===== src/rtl/pipeline_pkg.sv =====
// Shared types for the memory stage: result-source encoding, load/store
// size codes (funct3), LSU handshake states and the misalignment rule.
package pipeline_pkg;

    typedef enum logic [1:0] {
        RES_ALU  = 2'b00,
        RES_LOAD = 2'b01,
        RES_PC4  = 2'b10
    } result_src_e;

    typedef enum logic [2:0] {
        MEM_B  = 3'b000,
        MEM_H  = 3'b001,
        MEM_W  = 3'b010,
        MEM_BU = 3'b100,
        MEM_HU = 3'b101
    } mem_size_e;

    typedef enum logic [1:0] {
        ST_IDLE        = 2'b00,
        ST_WAIT_GNT    = 2'b01,
        ST_WAIT_RVALID = 2'b10
    } lsu_state_e;

    // Halfwords need an even address, words a multiple of four; bytes never misalign.
    function automatic logic is_misaligned(input logic [2:0] funct3, input logic [1:0] addr_lo);
        logic r;
        case (funct3)
            MEM_H, MEM_HU: r = addr_lo[0];
            MEM_W:         r = (addr_lo != 2'b00);
            default:       r = 1'b0;
        endcase
        return r;
    endfunction

endpackage


===== src/rtl/memory_stage_lsu_if.sv =====
// Data-memory request/grant/response bus between the LSU (master) and memory (slave).
interface memory_stage_lsu_if #(parameter int XLEN = 32);
    logic              dmem_req;
    logic              dmem_we;
    logic [XLEN-1:0]   dmem_addr;
    logic [XLEN/8-1:0] dmem_be;
    logic [XLEN-1:0]   dmem_wdata;
    logic              dmem_gnt;
    logic              dmem_rvalid;
    logic [XLEN-1:0]   dmem_rdata;

    modport master (
        output dmem_req, dmem_we, dmem_addr, dmem_be, dmem_wdata,
        input  dmem_gnt, dmem_rvalid, dmem_rdata
    );

    modport slave (
        input  dmem_req, dmem_we, dmem_addr, dmem_be, dmem_wdata,
        output dmem_gnt, dmem_rvalid, dmem_rdata
    );
endinterface


===== src/rtl/lsu_align.sv =====
// Combinational lane steering: replicates store data into byte lanes with
// matching byte enables, and extracts/extends load data from the raw word.
module lsu_align
    import pipeline_pkg::*;
(
    input  logic [2:0]  i_st_funct3,
    input  logic [1:0]  i_st_addr_lo,
    input  logic [31:0] i_st_data,
    output logic [3:0]  o_st_be,
    output logic [31:0] o_st_wdata,
    input  logic [2:0]  i_ld_funct3,
    input  logic [1:0]  i_ld_addr_lo,
    input  logic [31:0] i_ld_rdata,
    output logic [31:0] o_ld_data
);
    logic [31:0] w_shifted;

    assign w_shifted = i_ld_rdata >> {i_ld_addr_lo, 3'b000};

    // Store: replicate the low bytes across the word and enable the addressed lanes.
    always_comb begin
        o_st_be    = 4'b0000;
        o_st_wdata = i_st_data;
        case (i_st_funct3)
            MEM_B: begin
                o_st_be    = 4'b0001 << i_st_addr_lo;
                o_st_wdata = {4{i_st_data[7:0]}};
            end
            MEM_H: begin
                o_st_be    = 4'b0011 << {i_st_addr_lo[1], 1'b0};
                o_st_wdata = {2{i_st_data[15:0]}};
            end
            MEM_W: begin
                o_st_be    = 4'b1111;
                o_st_wdata = i_st_data;
            end
            default: begin
                o_st_be    = 4'b0000;
                o_st_wdata = i_st_data;
            end
        endcase
    end

    // Load: the addressed byte/halfword now sits in the low bits; extend by size code.
    always_comb begin
        o_ld_data = w_shifted;
        case (i_ld_funct3)
            MEM_B:   o_ld_data = {{24{w_shifted[7]}}, w_shifted[7:0]};
            MEM_H:   o_ld_data = {{16{w_shifted[15]}}, w_shifted[15:0]};
            MEM_W:   o_ld_data = w_shifted;
            MEM_BU:  o_ld_data = {24'h000000, w_shifted[7:0]};
            MEM_HU:  o_ld_data = {16'h0000, w_shifted[15:0]};
            default: o_ld_data = w_shifted;
        endcase
    end
endmodule


===== src/rtl/memory_stage_lsu_chk.sv =====
// Simulation checker for the data-memory handshake: a grant needs a live
// request, and read data needs a load the bus has accepted but not yet answered.
module memory_stage_lsu_chk (
    input logic clk,
    input logic rst_n,
    input logic i_req,
    input logic i_we,
    input logic i_gnt,
    input logic i_rvalid
);
    logic r_pending;

    // Bus-side view of an outstanding load; it survives rst_n because a flushed
    // load's response is still in flight at the memory and must be tolerated.
    always_ff @(posedge clk) begin
        if (i_rvalid) begin
            r_pending <= 1'b0;
        end else if (i_req && i_gnt && !i_we) begin
            r_pending <= 1'b1;
        end else begin
            r_pending <= r_pending;
        end
    end

    a_gnt_needs_req: assert property (@(posedge clk) disable iff (!rst_n) i_gnt |-> i_req);
    a_rvalid_needs_load: assert property (@(posedge clk) disable iff (!rst_n) i_rvalid |-> r_pending);
endmodule


===== src/rtl/memory_stage_lsu.sv =====
// Memory stage of the RV32I pipeline: issues loads/stores on the req/gnt/rvalid
// bus, stalls the front of the pipe while an access is in flight, suppresses
// misaligned accesses, and registers the M->W boundary.
module memory_stage_lsu
    import pipeline_pkg::*;
#(
    parameter int XLEN     = 32,
    parameter int REG_ADDR = 5
) (
    input  logic                clk,
    input  logic                rst_n,
    input  logic                RegWriteM,
    input  logic [1:0]          ResultSrcM,
    input  logic                MemWriteM,
    input  logic [2:0]          Funct3M,
    input  logic [XLEN-1:0]     ALUResultM,
    input  logic [XLEN-1:0]     WriteDataM,
    input  logic [REG_ADDR-1:0] RdM,
    input  logic [XLEN-1:0]     PCPlus4M,
    memory_stage_lsu_if.master  dmem,
    output logic                StallM,
    output logic                MisalignM,
    output logic                RegWriteW,
    output logic [1:0]          ResultSrcW,
    output logic [XLEN-1:0]     ALUResultW,
    output logic [XLEN-1:0]     ReadDataW,
    output logic [REG_ADDR-1:0] RdW,
    output logic [XLEN-1:0]     PCPlus4W
);
    lsu_state_e  r_state;
    lsu_state_e  w_state_nxt;
    logic        w_mem_op;
    logic        w_misalign;
    logic        w_issue;
    logic        w_req;
    logic        w_stall;
    logic        w_ld_done;
    logic [1:0]  r_ld_off;
    logic [2:0]  r_ld_f3;
    logic [3:0]  w_be;
    logic [31:0] w_wdata;
    logic [31:0] w_ld_data;

    assign w_mem_op   = MemWriteM | (ResultSrcM == RES_LOAD);
    assign w_misalign = w_mem_op & is_misaligned(Funct3M, ALUResultM[1:0]);
    assign w_issue    = w_mem_op & ~w_misalign;

    lsu_align u_align (
        .i_st_funct3  (Funct3M),
        .i_st_addr_lo (ALUResultM[1:0]),
        .i_st_data    (WriteDataM),
        .o_st_be      (w_be),
        .o_st_wdata   (w_wdata),
        .i_ld_funct3  (r_ld_f3),
        .i_ld_addr_lo (r_ld_off),
        .i_ld_rdata   (dmem.dmem_rdata),
        .o_ld_data    (w_ld_data)
    );

    // Request fields come straight from the frozen E/M register, so they stay stable while stalled.
    assign dmem.dmem_req   = w_req;
    assign dmem.dmem_we    = MemWriteM;
    assign dmem.dmem_addr  = {ALUResultM[31:2], 2'b00};
    assign dmem.dmem_be    = w_be;
    assign dmem.dmem_wdata = w_wdata;
    assign StallM          = w_stall;

    // Handshake state register.
    always_ff @(posedge clk or negedge rst_n) begin
        if (!rst_n) begin
            r_state <= ST_IDLE;
        end else begin
            r_state <= w_state_nxt;
        end
    end

    // Next state, request and stall: stall whenever an aligned access has not completed this cycle.
    always_comb begin
        w_state_nxt = r_state;
        w_req       = 1'b0;
        w_stall     = 1'b0;
        w_ld_done   = 1'b0;
        case (r_state)
            ST_IDLE: begin
                if (w_issue) begin
                    w_req = 1'b1;
                    if (!dmem.dmem_gnt) begin
                        w_state_nxt = ST_WAIT_GNT;
                        w_stall     = 1'b1;
                    end else if (!MemWriteM) begin
                        w_state_nxt = ST_WAIT_RVALID;
                        w_stall     = 1'b1;
                    end else begin
                        w_state_nxt = ST_IDLE;
                    end
                end else begin
                    w_state_nxt = ST_IDLE;
                end
            end
            ST_WAIT_GNT: begin
                w_req = 1'b1;
                if (!dmem.dmem_gnt) begin
                    w_stall = 1'b1;
                end else if (!MemWriteM) begin
                    w_state_nxt = ST_WAIT_RVALID;
                    w_stall     = 1'b1;
                end else begin
                    w_state_nxt = ST_IDLE;
                end
            end
            ST_WAIT_RVALID: begin
                if (dmem.dmem_rvalid) begin
                    w_state_nxt = ST_IDLE;
                    w_ld_done   = 1'b1;
                end else begin
                    w_stall = 1'b1;
                end
            end
            default: begin
                w_state_nxt = ST_IDLE;
            end
        endcase
    end

    // Remember offset and size of a granted load for extracting its response later.
    always_ff @(posedge clk or negedge rst_n) begin
        if (!rst_n) begin
            r_ld_off <= 2'b00;
            r_ld_f3  <= 3'b000;
        end else if (w_req && dmem.dmem_gnt && !MemWriteM) begin
            r_ld_off <= ALUResultM[1:0];
            r_ld_f3  <= Funct3M;
        end else begin
            r_ld_off <= r_ld_off;
            r_ld_f3  <= r_ld_f3;
        end
    end

    // M->W register: a bubble while stalled; a misaligned access passes with its write disabled.
    always_ff @(posedge clk or negedge rst_n) begin
        if (!rst_n) begin
            RegWriteW  <= 1'b0;
            ResultSrcW <= 2'b00;
            ALUResultW <= '0;
            ReadDataW  <= '0;
            RdW        <= '0;
            PCPlus4W   <= '0;
            MisalignM  <= 1'b0;
        end else if (w_stall) begin
            RegWriteW  <= 1'b0;
            ResultSrcW <= 2'b00;
            ALUResultW <= '0;
            ReadDataW  <= '0;
            RdW        <= '0;
            PCPlus4W   <= '0;
            MisalignM  <= 1'b0;
        end else begin
            RegWriteW  <= RegWriteM & ~w_misalign;
            ResultSrcW <= ResultSrcM;
            ALUResultW <= ALUResultM;
            ReadDataW  <= w_ld_done ? w_ld_data : 32'h0000_0000;
            RdW        <= RdM;
            PCPlus4W   <= PCPlus4M;
            MisalignM  <= w_misalign;
        end
    end

    memory_stage_lsu_chk u_chk (
        .clk      (clk),
        .rst_n    (rst_n),
        .i_req    (dmem.dmem_req),
        .i_we     (dmem.dmem_we),
        .i_gnt    (dmem.dmem_gnt),
        .i_rvalid (dmem.dmem_rvalid)
    );
endmodule

===== src/flat_wrapper.sv =====
// flat-port wrapper written by rule: the top's interface ports become plain ports
module memory_stage_lsu_flat import pipeline_pkg::*;
#(
    parameter int XLEN     = 32,
    parameter int REG_ADDR = 5
)
  (clk, rst_n, RegWriteM, ResultSrcM, MemWriteM, Funct3M, ALUResultM, WriteDataM, RdM, PCPlus4M, StallM, MisalignM, RegWriteW, ResultSrcW, ALUResultW, ReadDataW, RdW, PCPlus4W, dmem_dmem_req, dmem_dmem_we, dmem_dmem_addr, dmem_dmem_be, dmem_dmem_wdata, dmem_dmem_gnt, dmem_dmem_rvalid, dmem_dmem_rdata);
  memory_stage_lsu_if #(.XLEN(XLEN)) dmem_i ();
  input  logic clk;
  input  logic rst_n;
  input  logic RegWriteM;
  input  logic [1:0] ResultSrcM;
  input  logic MemWriteM;
  input  logic [2:0] Funct3M;
  input  logic [XLEN-1:0] ALUResultM;
  input  logic [XLEN-1:0] WriteDataM;
  input  logic [REG_ADDR-1:0] RdM;
  input  logic [XLEN-1:0] PCPlus4M;
  output logic StallM;
  output logic MisalignM;
  output logic RegWriteW;
  output logic [1:0] ResultSrcW;
  output logic [XLEN-1:0] ALUResultW;
  output logic [XLEN-1:0] ReadDataW;
  output logic [REG_ADDR-1:0] RdW;
  output logic [XLEN-1:0] PCPlus4W;
  output wire logic [$bits(dmem_i.dmem_req)-1:0] dmem_dmem_req;
  output wire logic [$bits(dmem_i.dmem_we)-1:0] dmem_dmem_we;
  output wire logic [$bits(dmem_i.dmem_addr)-1:0] dmem_dmem_addr;
  output wire logic [$bits(dmem_i.dmem_be)-1:0] dmem_dmem_be;
  output wire logic [$bits(dmem_i.dmem_wdata)-1:0] dmem_dmem_wdata;
  input wire logic [$bits(dmem_i.dmem_gnt)-1:0] dmem_dmem_gnt;
  input wire logic [$bits(dmem_i.dmem_rvalid)-1:0] dmem_dmem_rvalid;
  input wire logic [$bits(dmem_i.dmem_rdata)-1:0] dmem_dmem_rdata;
  assign dmem_dmem_req = dmem_i.dmem_req;
  assign dmem_dmem_we = dmem_i.dmem_we;
  assign dmem_dmem_addr = dmem_i.dmem_addr;
  assign dmem_dmem_be = dmem_i.dmem_be;
  assign dmem_dmem_wdata = dmem_i.dmem_wdata;
  assign dmem_i.dmem_gnt = dmem_dmem_gnt;
  assign dmem_i.dmem_rvalid = dmem_dmem_rvalid;
  assign dmem_i.dmem_rdata = dmem_dmem_rdata;
  memory_stage_lsu #(.XLEN(XLEN), .REG_ADDR(REG_ADDR)) u_core (.clk(clk), .rst_n(rst_n), .RegWriteM(RegWriteM), .ResultSrcM(ResultSrcM), .MemWriteM(MemWriteM), .Funct3M(Funct3M), .ALUResultM(ALUResultM), .WriteDataM(WriteDataM), .RdM(RdM), .PCPlus4M(PCPlus4M), .dmem(dmem_i), .StallM(StallM), .MisalignM(MisalignM), .RegWriteW(RegWriteW), .ResultSrcW(ResultSrcW), .ALUResultW(ALUResultW), .ReadDataW(ReadDataW), .RdW(RdW), .PCPlus4W(PCPlus4W));
endmodule

===== config.mk =====
export PLATFORM = ihp-sg13g2
export DESIGN_NAME = memory_stage_lsu_flat
export DESIGN_NICKNAME = d
export VERILOG_FILES = /design/src/rtl/pipeline_pkg.sv /design/src/rtl/memory_stage_lsu_if.sv /design/src/rtl/lsu_align.sv /design/src/rtl/memory_stage_lsu_chk.sv /design/src/rtl/memory_stage_lsu.sv /design/src/flat_wrapper.sv
export SDC_FILE = /design/constraint.sdc
export NUM_CORES = 1
export LEC_CHECK = 0
export ABC_AREA = 1
export BUFFER_PORTS_ARGS = -buffer_cell sg13g2_buf_2
export CELL_PAD_IN_SITES_DETAIL_PLACEMENT = 1
export CELL_PAD_IN_SITES_GLOBAL_PLACEMENT = 2
export CORE_MARGIN = 20
export CORE_UTILIZATION = 31
export CTS_CLUSTER_SIZE = 5
export DETAILED_ROUTE_END_ITERATION = 10
export GPL_TIMING_DRIVEN = 0
export HOLD_SLACK_MARGIN = 0.03
export MAX_ROUTING_LAYER = Metal4
export PLACE_DENSITY = 0.95
export SLEW_MARGIN = 20
export SYNTH_ARGS = -nofsm -noshare
export SYNTH_HDL_FRONTEND = slang
export SYNTH_SLANG_ARGS = --single-unit

===== constraint.sdc =====
create_clock -name clk -period 3.2 [get_ports clk]
set_clock_uncertainty 0.2 [all_clocks]
set_input_delay 0.16 -clock clk [delete_from_list [all_inputs] [get_ports clk]]
set_output_delay 0.16 -clock clk [all_outputs]
set_load 0.03 [all_outputs]

Word level (Yosys, flattened, before mapping)
Cells that the tools add are included.
{"block": "word_totals", "reg_bits": 112, "input_bits": 144, "output_inout_bits": 176, "wordCells": 65}
{"block": "op_classes", "n_eq_ne": 11, "shift": 3, "muxes": 27, "n_bitwise": 5, "reduce_logical": 9}
{"op": "32-bit 2-to-1 mux", "n": 4}
{"op": "32-bit one-hot mux with 4 select lines", "n": 1}
{"op": "32-bit one-hot mux with 2 select lines", "n": 1}
{"op": "32-bit by 5-bit >> shifter with 32-bit output", "n": 1}
{"op": "2-bit 2-to-1 mux", "n": 6}
{"op": "4-bit one-hot mux with 3 select lines", "n": 1}
{"op": "3-bit equality test, second input constant", "n": 3}
{"op": "1-bit 2-to-1 mux", "n": 9}
{"op": "3-bit by 1-bit equality test with 1-bit output, second input constant", "n": 2}
{"op": "3-bit logical NOT", "n": 2}
{"op": "2-bit one-hot mux with 3 select lines", "n": 1}
{"op": "5-bit 2-to-1 mux", "n": 1}
{"op": "2-bit by 1-bit equality test with 1-bit output, second input constant", "n": 2}
{"op": "2-bit inequality test, second input constant", "n": 2}
{"op": "1-bit one-hot mux with 2 select lines", "n": 2}
{"op": "1-bit by 2-bit left shift with 4-bit output, first input constant", "n": 1}
{"op": "2-bit by 2-bit left shift with 4-bit output, first input constant", "n": 1}
{"op": "1-bit AND", "n": 3}
{"op": "3-bit by 2-bit equality test with 1-bit output, second input constant", "n": 1}
{"op": "1-bit one-hot mux with 3 select lines", "n": 1}
{"op": "2-bit equality test, second input constant", "n": 1}
{"op": "1-bit logical AND", "n": 2}
{"op": "2-bit logical NOT", "n": 1}
{"op": "2-bit AND reduction", "n": 1}
{"op": "5 further kinds", "n": 5}

Logic depth before layout (Yosys ltp)
Gate-level depths: netlist of the first run.
{"block": "logic_depth", "word_depth": 10, "mapped_depth": 11, "mapped_depth_nobuf": 9}

Modules after synthesis
A second synthesis of the first run with hierarchy kept.
{"block": "hier_totals", "hier_cells": 549, "hier_area_um2": 9741.1}
{"module": "memory_stage_lsu", "instances": 1, "cells_per_inst": 306, "area_each_um2": 7582.4, "seq_area_each_um2": 5486.7}
{"module": "lsu_align", "instances": 1, "cells_per_inst": 243, "area_each_um2": 2158.7, "seq_area_each_um2": 0.0}

Worst setup path after synthesis of the first run
Ideal clock, no wire load.
{"block": "synth_timing", "kind": "input to output", "startpoint": "input Funct3M[1]", "endpoint": "output dmem_dmem_be[0]", "arrival_time_ns": 0.938, "required_ns": 2.840, "setup_slack_ns": 1.902, "stages": 6, "n_path_buf": 1, "cell_sequence": "nor2_1 buf_4 inv_2 nor2_2 nand2b_1 o21ai_1"}
{"block": "synth_between", "elab_chain_cells": 2, "elab_cells_between_ends": 4, "cone_classes": "eq/ne: 2; mux: 1; reduce/logical: 1"}
{"item": "from (decl)", "line_no": "flat_wrapper.sv:14", "source": "input logic [2:0] Funct3M;"}
{"item": "3-bit by 2-bit equality test with 1-bit output (tied with other cells)", "line_no": "lsu_align.sv:24", "source": "case (i_st_funct3)"}
{"item": "4-bit one-hot mux with 3 select lines *", "line_no": "lsu_align.sv:24"}
{"item": "to (decl)", "line_no": "flat_wrapper.sv:30", "source": "output wire logic [$bits(dmem_i.dmem_be)-1:0] dmem_dmem_be;"}
Every way passes the cells marked *; elsewhere a longest branch is shown, timed or not.

Worst setup path after layout of the first run
{"block": "layout_timing", "startpoint": "input Funct3M[1]", "endpoint": "output dmem_dmem_wdata[13]"}
{"block": "layout_between", "elab_chain_cells": 2, "elab_cells_between_ends": 3, "cone_classes": "eq/ne: 1; mux: 1; reduce/logical: 1"}
{"item": "3-bit by 1-bit equality test with 1-bit output or 3-bit logical NOT (tied branches)", "line_no": "lsu_align.sv:24"}
{"item": "32-bit one-hot mux with 2 select lines *", "line_no": "lsu_align.sv:24"}
{"item": "to (decl)", "line_no": "flat_wrapper.sv:31", "source": "output wire logic [$bits(dmem_i.dmem_wdata)-1:0] dmem_dmem_wdata;"}
Marks and branches as above.

==> reports/metrics.csv, run 1 <==
stage;metric;value;unit
setup_path;Data arrival, critical path;2.31;ns
setup_path;kind of critical path;in -> out;
outcome;status;complete, but fails checks;
clock_network;htree depth;4;
global_routing;number of global-route vias before repair;5774;
layout;most frequent cells in the layout;buf_2, dlygate4sd3_1, dfrbpq_1, buf_1, nor2b_2;
pwr;leak pwr;939;nW
sta;max_slew headroom;80.8;%
setup_path;Cell Chain, Critical Path;dlygate4sd3_1 -> buf_2 -> nor2_1 -> buf_4 -> buf_1 -> inv_2 -> buf_1 -> nor2_2 -> buf_1 -> buf_8 -> buf_1 -> nand2_1 -> o21ai_1 -> buf_2;
clock_network;Num CTS Buffers;17;
setup_path;max incr delay on CP;0.37;ns
layout;nets;1156;
sta;period utilisation layout;83.5;%
placed_design;Placement Setup Slack;0.970;ns
pwr;Logic pwr share;29.3;%
die;floorplan core area;29800;sq um
setup_path;Max FO, Critical Path;8;
pwr;part of the power in the clock network;24.5;%
sta;final setup violation count;0;
setup_path;cell mode on critical path;buf_1;
layout;share of cells above drive strength 1;43.0;%
yosys;Area contributors post-synth;dfrbpq_1, nor2b_2, nand2_1, mux2_1, buf_1;
yosys;top-area cell type share of the netlist area;57.5;%
pwr;Sw Share;25.3;%
outcome;violated checks;max-fanout violations;
yosys;Yosys top cell by area;dfrbpq_1;
sta;fmax;0.374;GHz
clock_network;postcts setup bufs;0;
yosys;register bit total from synthesis;112;
die;Ports;320;
setup_path;CP Capture Type;primary output;
global_routing;first-pass GRT wire length;48000;um
clock_network;clock sink count;112;
setup_path;CP Launch Type;input port;
placed_design;input/output buffers;317;
global_routing;initial antenna violation count;0;
pwr;PD cells;304;nW/um^2
sta;setup_tns;0;ns
yosys;syn_area_per_cell;18.8;sq um
layout;Reg area;5490;sq um
routing;Routed Antenna Nets;0;
layout;leading cell type in the layout, fill and taps excluded;buf_2;
routing;Post-Route WL;34600;um
global_routing;total track usage;13.4;%
yosys;sequential area share after synthesis;57.5;%
routing;Initial DRC Count;279;
sta;hold slack;0.0430;ns
setup_path;Worst Path Required;2.84;ns
die;Tapcell Cnt;0;
global_routing;Overflow after GRT;0;
layout;Syn-to-layout area delta;62.4;%
placed_design;GP Congestion;0.829;
die;Chip Height;215;um
sta;Hold Vio Cnt, Final;0;
pwr;P_sw;1.19;mW
sta;Final min period;2.67;ns
layout;area of the multi-input gates;3120;sq um
yosys;number of library cell types mapped by synthesis;24;
global_routing;pin count of the biggest net entering global routing;17;
layout;Layout fillers;1992;
die;FP Rows;45;
placed_design;DP HPWL;25000;um
clock_network;Reg clk slew, reported paths;0.03;ns
run;max-cap violations;0;
die;Die W;215;um
sta;final worst slack;0.528;ns
routing;Post-route DRC;0;
die;die area;46400;sq um
clock_network;Worst-Skew Late Latency;0.29;ns
pwr;Int Power;3.52;mW
layout;Util after Layout;52.0;%
clock_network;CTS Buffer Depth;2;
yosys;synthesized cell area;9530;sq um
yosys;Cells after Synth;508;
clock_network;CTS tree;built;
routing;DRT Pass-1 Iters;4;
sta;Slew @ Worst Pin;0.482;ns
pwr;Max VDD drop;3600;uV
sta;max-fanout violation count;1;
setup_path;Crit-path slowest cell;dlygate4sd3_1;
routing;Avg WL per Cell;34.3;um
pwr;sequential share of power;46.2;%
sta;RSZ-0062 raised after global routing;false;
clock_network;Root Driver;buf_8;
routing;via/cell ratio;5.29;
routing;DR vias;5341;
yosys;Syn. warnings;1;
layout;Antenna Cells;0;
sta;Slew Limit Fails;0;
die;Initial Utilization;32.0;%
clock_network;Post-CTS Resized;0;
min_path;Hold Crit Class;in -> reg;
[synthesized netlist by cell type, drive strengths merged]
master	n
a21oi	28
a22oi	8
buf	66
dfrbpq	112
inv	23
mux2	22
nand2	65
nand2b	15
nand3	18
nand3b	1
nand4	1
nor2	32
nor2b	93
o21ai	23
tielo	1
[final cells by class]
class | instances | share of cell area, %
multi-input combinational | 306 | 20.1
tie | 2 | 0.0937
buffer | 66 | 5.12
clock buffer | 17 | 4.84
inverter | 23 | 0.855
timing repair buffer | 484 | 33.5
sequential | 112 | 35.4
[stage by stage]
stage	power [mW]	instances	instance area, sq um
2_1_floorplan	2.94	509	9540
3_3_place_gp	3.33	826	12400
3_5_place_dp	3.38	871	12700
4_1_cts	4.69	1010	15500
5_1_grt	4.89	1010	15500
6_report	4.71	1010	15500
[critical path, delay by kind of cell]
family,cells,cell delay (ns)
simple gates,3,0.29
buf+inv,10,1.79
compound gates,1,0.07
[registers in the layout, summed over array words and instances, names as in the netlist]
register           count
u_core.r_state         2
u_core.PCPlus4W       32
u_core.ALUResultW     32
u_core.MisalignM       1
u_core.ReadDataW      32
u_core.ResultSrcW      2
u_core.RegWriteW       1
u_core.r_ld_f3         3
u_core.RdW             5
u_core.r_ld_off        2
[routing by layer]
layer | wire, um | vias to the layer above | global-route usage [%]
Metal5 | 0 | - | -
Metal4 | 873 | 0 | 0.182
Metal3 | 13900 | 98 | 14.0
Metal2 | 19800 | 2571 | 25.7
Metal1 | - | 2672 | -
[power groups by stage]
stage	clock [mW]	combinational, mW	sequential (mW)
after floorplan	0	0.603	2.34
after global placement	0	1.14	2.19
after detailed placement	0	1.20	2.19
after CTS	1.16	1.35	2.17
after global routing	1.23	1.47	2.18
final	1.15	1.38	2.18
[final timing paths]
kind / end / depth (start not counted) / slack, ns / start
max in group asynchronous: u_core.ALUResultW[16] / 6 / 1.72 / rst_n
min: u_core.ReadDataW[13] / 4 / 0.04 / dmem_dmem_rdata[13]
min in group asynchronous: u_core.ResultSrcW[1] / 3 / 0.34 / rst_n
max: dmem_dmem_wdata[13] / 14 / 0.53 / Funct3M[1]
min reg2reg: u_core.r_ld_f3[2] / 2 / 0.14 / u_core.r_ld_f3[2]
max reg2reg: u_core.ReadDataW[1] / 10 / 0.86 / u_core.r_ld_off[0]
[repair_timing]
| item | in CTS | in global routing |
|---|---|---|
| endpoints found under the hold margin | 103 | 0 |
| hold buffers | 122 | 0 |
| setup endpoints to repair | 0 | 0 |
[cell families after synthesis]
| kind of cell | count (synthesis) | share of synthesized area [%] |
|---|---|---|
| muxes | 22 | 4.19 |
| other | 1 | 0.0761 |
| and+or+nand+nor | 225 | 22.7 |
| DFF | 112 | 57.5 |
| AOI/OAI and AO/OA | 59 | 5.82 |
| buffers and inverters | 89 | 9.71 |
(Power assumes the default switching activity.)
==> inputs of run 2 (changes only) <==
--- a/config.mk
+++ b/config.mk
@@ -10,13 +10,13 @@
 export CELL_PAD_IN_SITES_DETAIL_PLACEMENT = 1
 export CELL_PAD_IN_SITES_GLOBAL_PLACEMENT = 2
 export CORE_MARGIN = 20
-export CORE_UTILIZATION = 31
+export CORE_UTILIZATION = 28
 export CTS_CLUSTER_SIZE = 5
 export DETAILED_ROUTE_END_ITERATION = 10
 export GPL_TIMING_DRIVEN = 0
 export HOLD_SLACK_MARGIN = 0.03
 export MAX_ROUTING_LAYER = Metal4
-export PLACE_DENSITY = 0.95
+export PLACE_DENSITY = 0.91
 export SLEW_MARGIN = 20
 export SYNTH_ARGS = -nofsm -noshare
 export SYNTH_HDL_FRONTEND = slang
==> constraint.sdc (replaced) <==
create_clock -name clk -period 2.55 [get_ports clk]
set_clock_uncertainty 0.2 [all_clocks]
set_input_delay 0.1275 -clock clk [delete_from_list [all_inputs] [get_ports clk]]
set_output_delay 0.1275 -clock clk [all_outputs]
set_load 0.03 [all_outputs]
==> reports/metrics.csv, run 2 (synthesized netlist as in run 1, its figures left out) <==
stage;metric;value;unit
min_path;Hold Crit Class;reg -> reg;
setup_path;Max FO, Critical Path;8;
layout;final non-filler cell area;15700;sq um
layout;Antenna Cells;0;
die;Initial Utilization;28.5;%
die;Chip Height;225;um
global_routing;Overflow after GRT;0;
clock_network;Post-CTS Resized;0;
setup_path;RR Startpoint;u_core.r_ld_off[0];
routing;Post-route DRC;0;
setup_path;CP endpoint;u_core.ReadDataW[4];
run;max-cap violations;0;
global_routing;pin count of the biggest net entering global routing;17;
sta;final setup violation count;0;
sta;Final min period;2.32;ns
setup_path;crit path from;u_core.r_ld_off[0];
sta;Slew @ Worst Pin;0.435;ns
clock_network;Worst-Skew Late Latency;0.30;ns
global_routing;first-pass GRT wire length;50000;um
clock_network;clock sink count;112;
sta;setup_tns;0;ns
layout;Syn-to-layout area delta;64.4;%
pwr;Max VDD drop;6440;uV
layout;leading cell type in the layout, fill and taps excluded;buf_2;
clock_network;postcts setup bufs;0;
pwr;Int Power;4.43;mW
pwr;Sw Share;25.0;%
layout;share of cells above drive strength 1;42.5;%
die;floorplan core area;33400;sq um
placed_design;input/output buffers;317;
die;Tapcell Cnt;0;
pwr;Logic pwr share;29.4;%
sta;Hold Vio Cnt, Final;0;
setup_path;Worst Path Required;2.53;ns
outcome;violated checks;max-fanout violations;
die;Ports;320;
layout;biggest regs;u_core.ALUResultW x32, u_core.PCPlus4W x32, u_core.ReadDataW x32;
sta;RSZ-0062 raised after global routing;false;
routing;via/cell ratio;5.25;
clock_network;CTS Buffer Depth;2;
global_routing;number of global-route vias before repair;5917;
placed_design;dpl cell area;12800;sq um
pwr;PD cells;377;nW/um^2
die;Die W;225;um
sta;period utilisation layout;91.1;%
pwr;part of the power in the clock network;24.4;%
routing;WL Metal3;13600;um
pwr;sequential share of power;46.2;%
routing;Avg WL per Cell;34.0;um
routing;DR vias;5367;
clock_network;Reg clk slew, reported paths;0.03;ns
clock_network;Root Driver;buf_8;
placed_design;DP HPWL;25100;um
routing;Routed Metal4 length;1200;um
pwr;P_sw;1.47;mW
layout;nets;1168;
global_routing;initial antenna violation count;0;
placed_design;GP Congestion;0.787;
die;FP Rows;48;
clock_network;CTS tree;built;
setup_path;RR Endpoint;u_core.ReadDataW[4];
setup_path;worst-case reg-to-reg path depth;10;
setup_path;CP Capture Type;register;
global_routing;total track usage;12.5;%
sta;fmax;0.430;GHz
setup_path;Data arrival, critical path;2.30;ns
clock_network;htree depth;4;
pwr;leak pwr;1160;nW
setup_path;CP Launch Type;register;
sta;max_slew headroom;82.6;%
outcome;status;complete, but fails checks;
layout;Layout Cells excl Fill;1022;
clock_network;Num CTS Buffers;17;
sta;max-fanout violation count;1;
routing;Metal2 wire length;20000;um
placed_design;placed cell count;872;
routing;Routed Antenna Nets;0;
routing;Post-Route WL;34800;um
sta;Slew Limit Fails;0;
routing;DRT Pass-1 Iters;4;
setup_path;kind of critical path;reg -> reg;
layout;most frequent cells in the layout;buf_2, dlygate4sd3_1, dfrbpq_1, buf_1, nor2b_2;
routing;Initial DRC Count;256;
setup_path;r2r setup slk;0.23;ns
die;die area;50400;sq um
==> run 2: what timing repair did <==
| action | CTS | global route |
|---|---|---|
| endpoints found under the hold margin | 112 | 1 |
| hold buffers | 132 | 1 |
| endpoints found under the setup margin | 0 | 0 |
==> run 2: worst min path at each step <==
stage / start / endpoint / slack (ns) / depth (start not counted)
floorplan: dmem_dmem_gnt / u_core.r_state[0] / -0.02 / 1
global placement: dmem_dmem_gnt / u_core.r_state[0] / 0.06 / 2
detailed placement: dmem_dmem_gnt / u_core.r_state[0] / 0.06 / 2
CTS: Funct3M[2] / u_core.MisalignM / 0.03 / 7
global route: ALUResultM[12] / u_core.ALUResultW[12] / 0.12 / 3
finish: u_core.r_ld_f3[2] / u_core.r_ld_f3[2] / 0.12 / 2
==> run 2: critical path: stages (launching register included) <==
cell	delay, ns
dfrbpq_1	0.20
buf_8	0.09
buf_1	0.18
inv_2	0.11
buf_1	0.14
buf_1	0.20
nand2b_1	0.09
nand3_1	0.10
dlygate4sd3_1	0.43
a21oi_1	0.09
dlygate4sd3_1	0.39
==> run 2: metrics by stage <==
stage / util (%) / hold WS, ns / power (mW) / worst slack, ns
floorplan: - / -0.0198 / 3.69 / 1.32
global placement: 37.1 / 0.0621 / 4.17 / 0.549
detailed placement: 38.1 / 0.0609 / 4.24 / 0.303
CTS: 46.8 / 0.0318 / 5.90 / 0.306
global route: 46.9 / 0.118 / 6.14 / 0.111
finish: 46.9 / 0.120 / 5.90 / 0.227
==> run 2: power groups by stage <==
stage	combinational, mW	sequential (mW)	clock (mW)
final	1.74	2.73	1.44
after global routing	1.87	2.74	1.54
after CTS	1.71	2.72	1.47
after detailed placement	1.49	2.74	0
after global placement	1.42	2.74	0
after floorplan	0.757	2.93	0
==> run 2: per-layer routing <==
layer	vias up	share of wire, %	GRT usage, %
Metal3	113	39	12.6
Metal1	2691	-	-
Metal4	0	3.5	0.787
Metal2	2563	57	24.1
Metal5	-	0	-
==> run 2: layout make-up <==
| type | count | area, sq um |
|---|---|---|
| fillers | 2288 | 17800 |
| flip-flops and latches | 112 | 5490 |
| repair buffers | 496 | 5380 |
| multi-input cells | 306 | 3120 |
| plain buffers | 66 | 793 |
| clock buffers | 17 | 749 |
| inverters | 23 | 132 |
| tie cells | 2 | 14.5 |
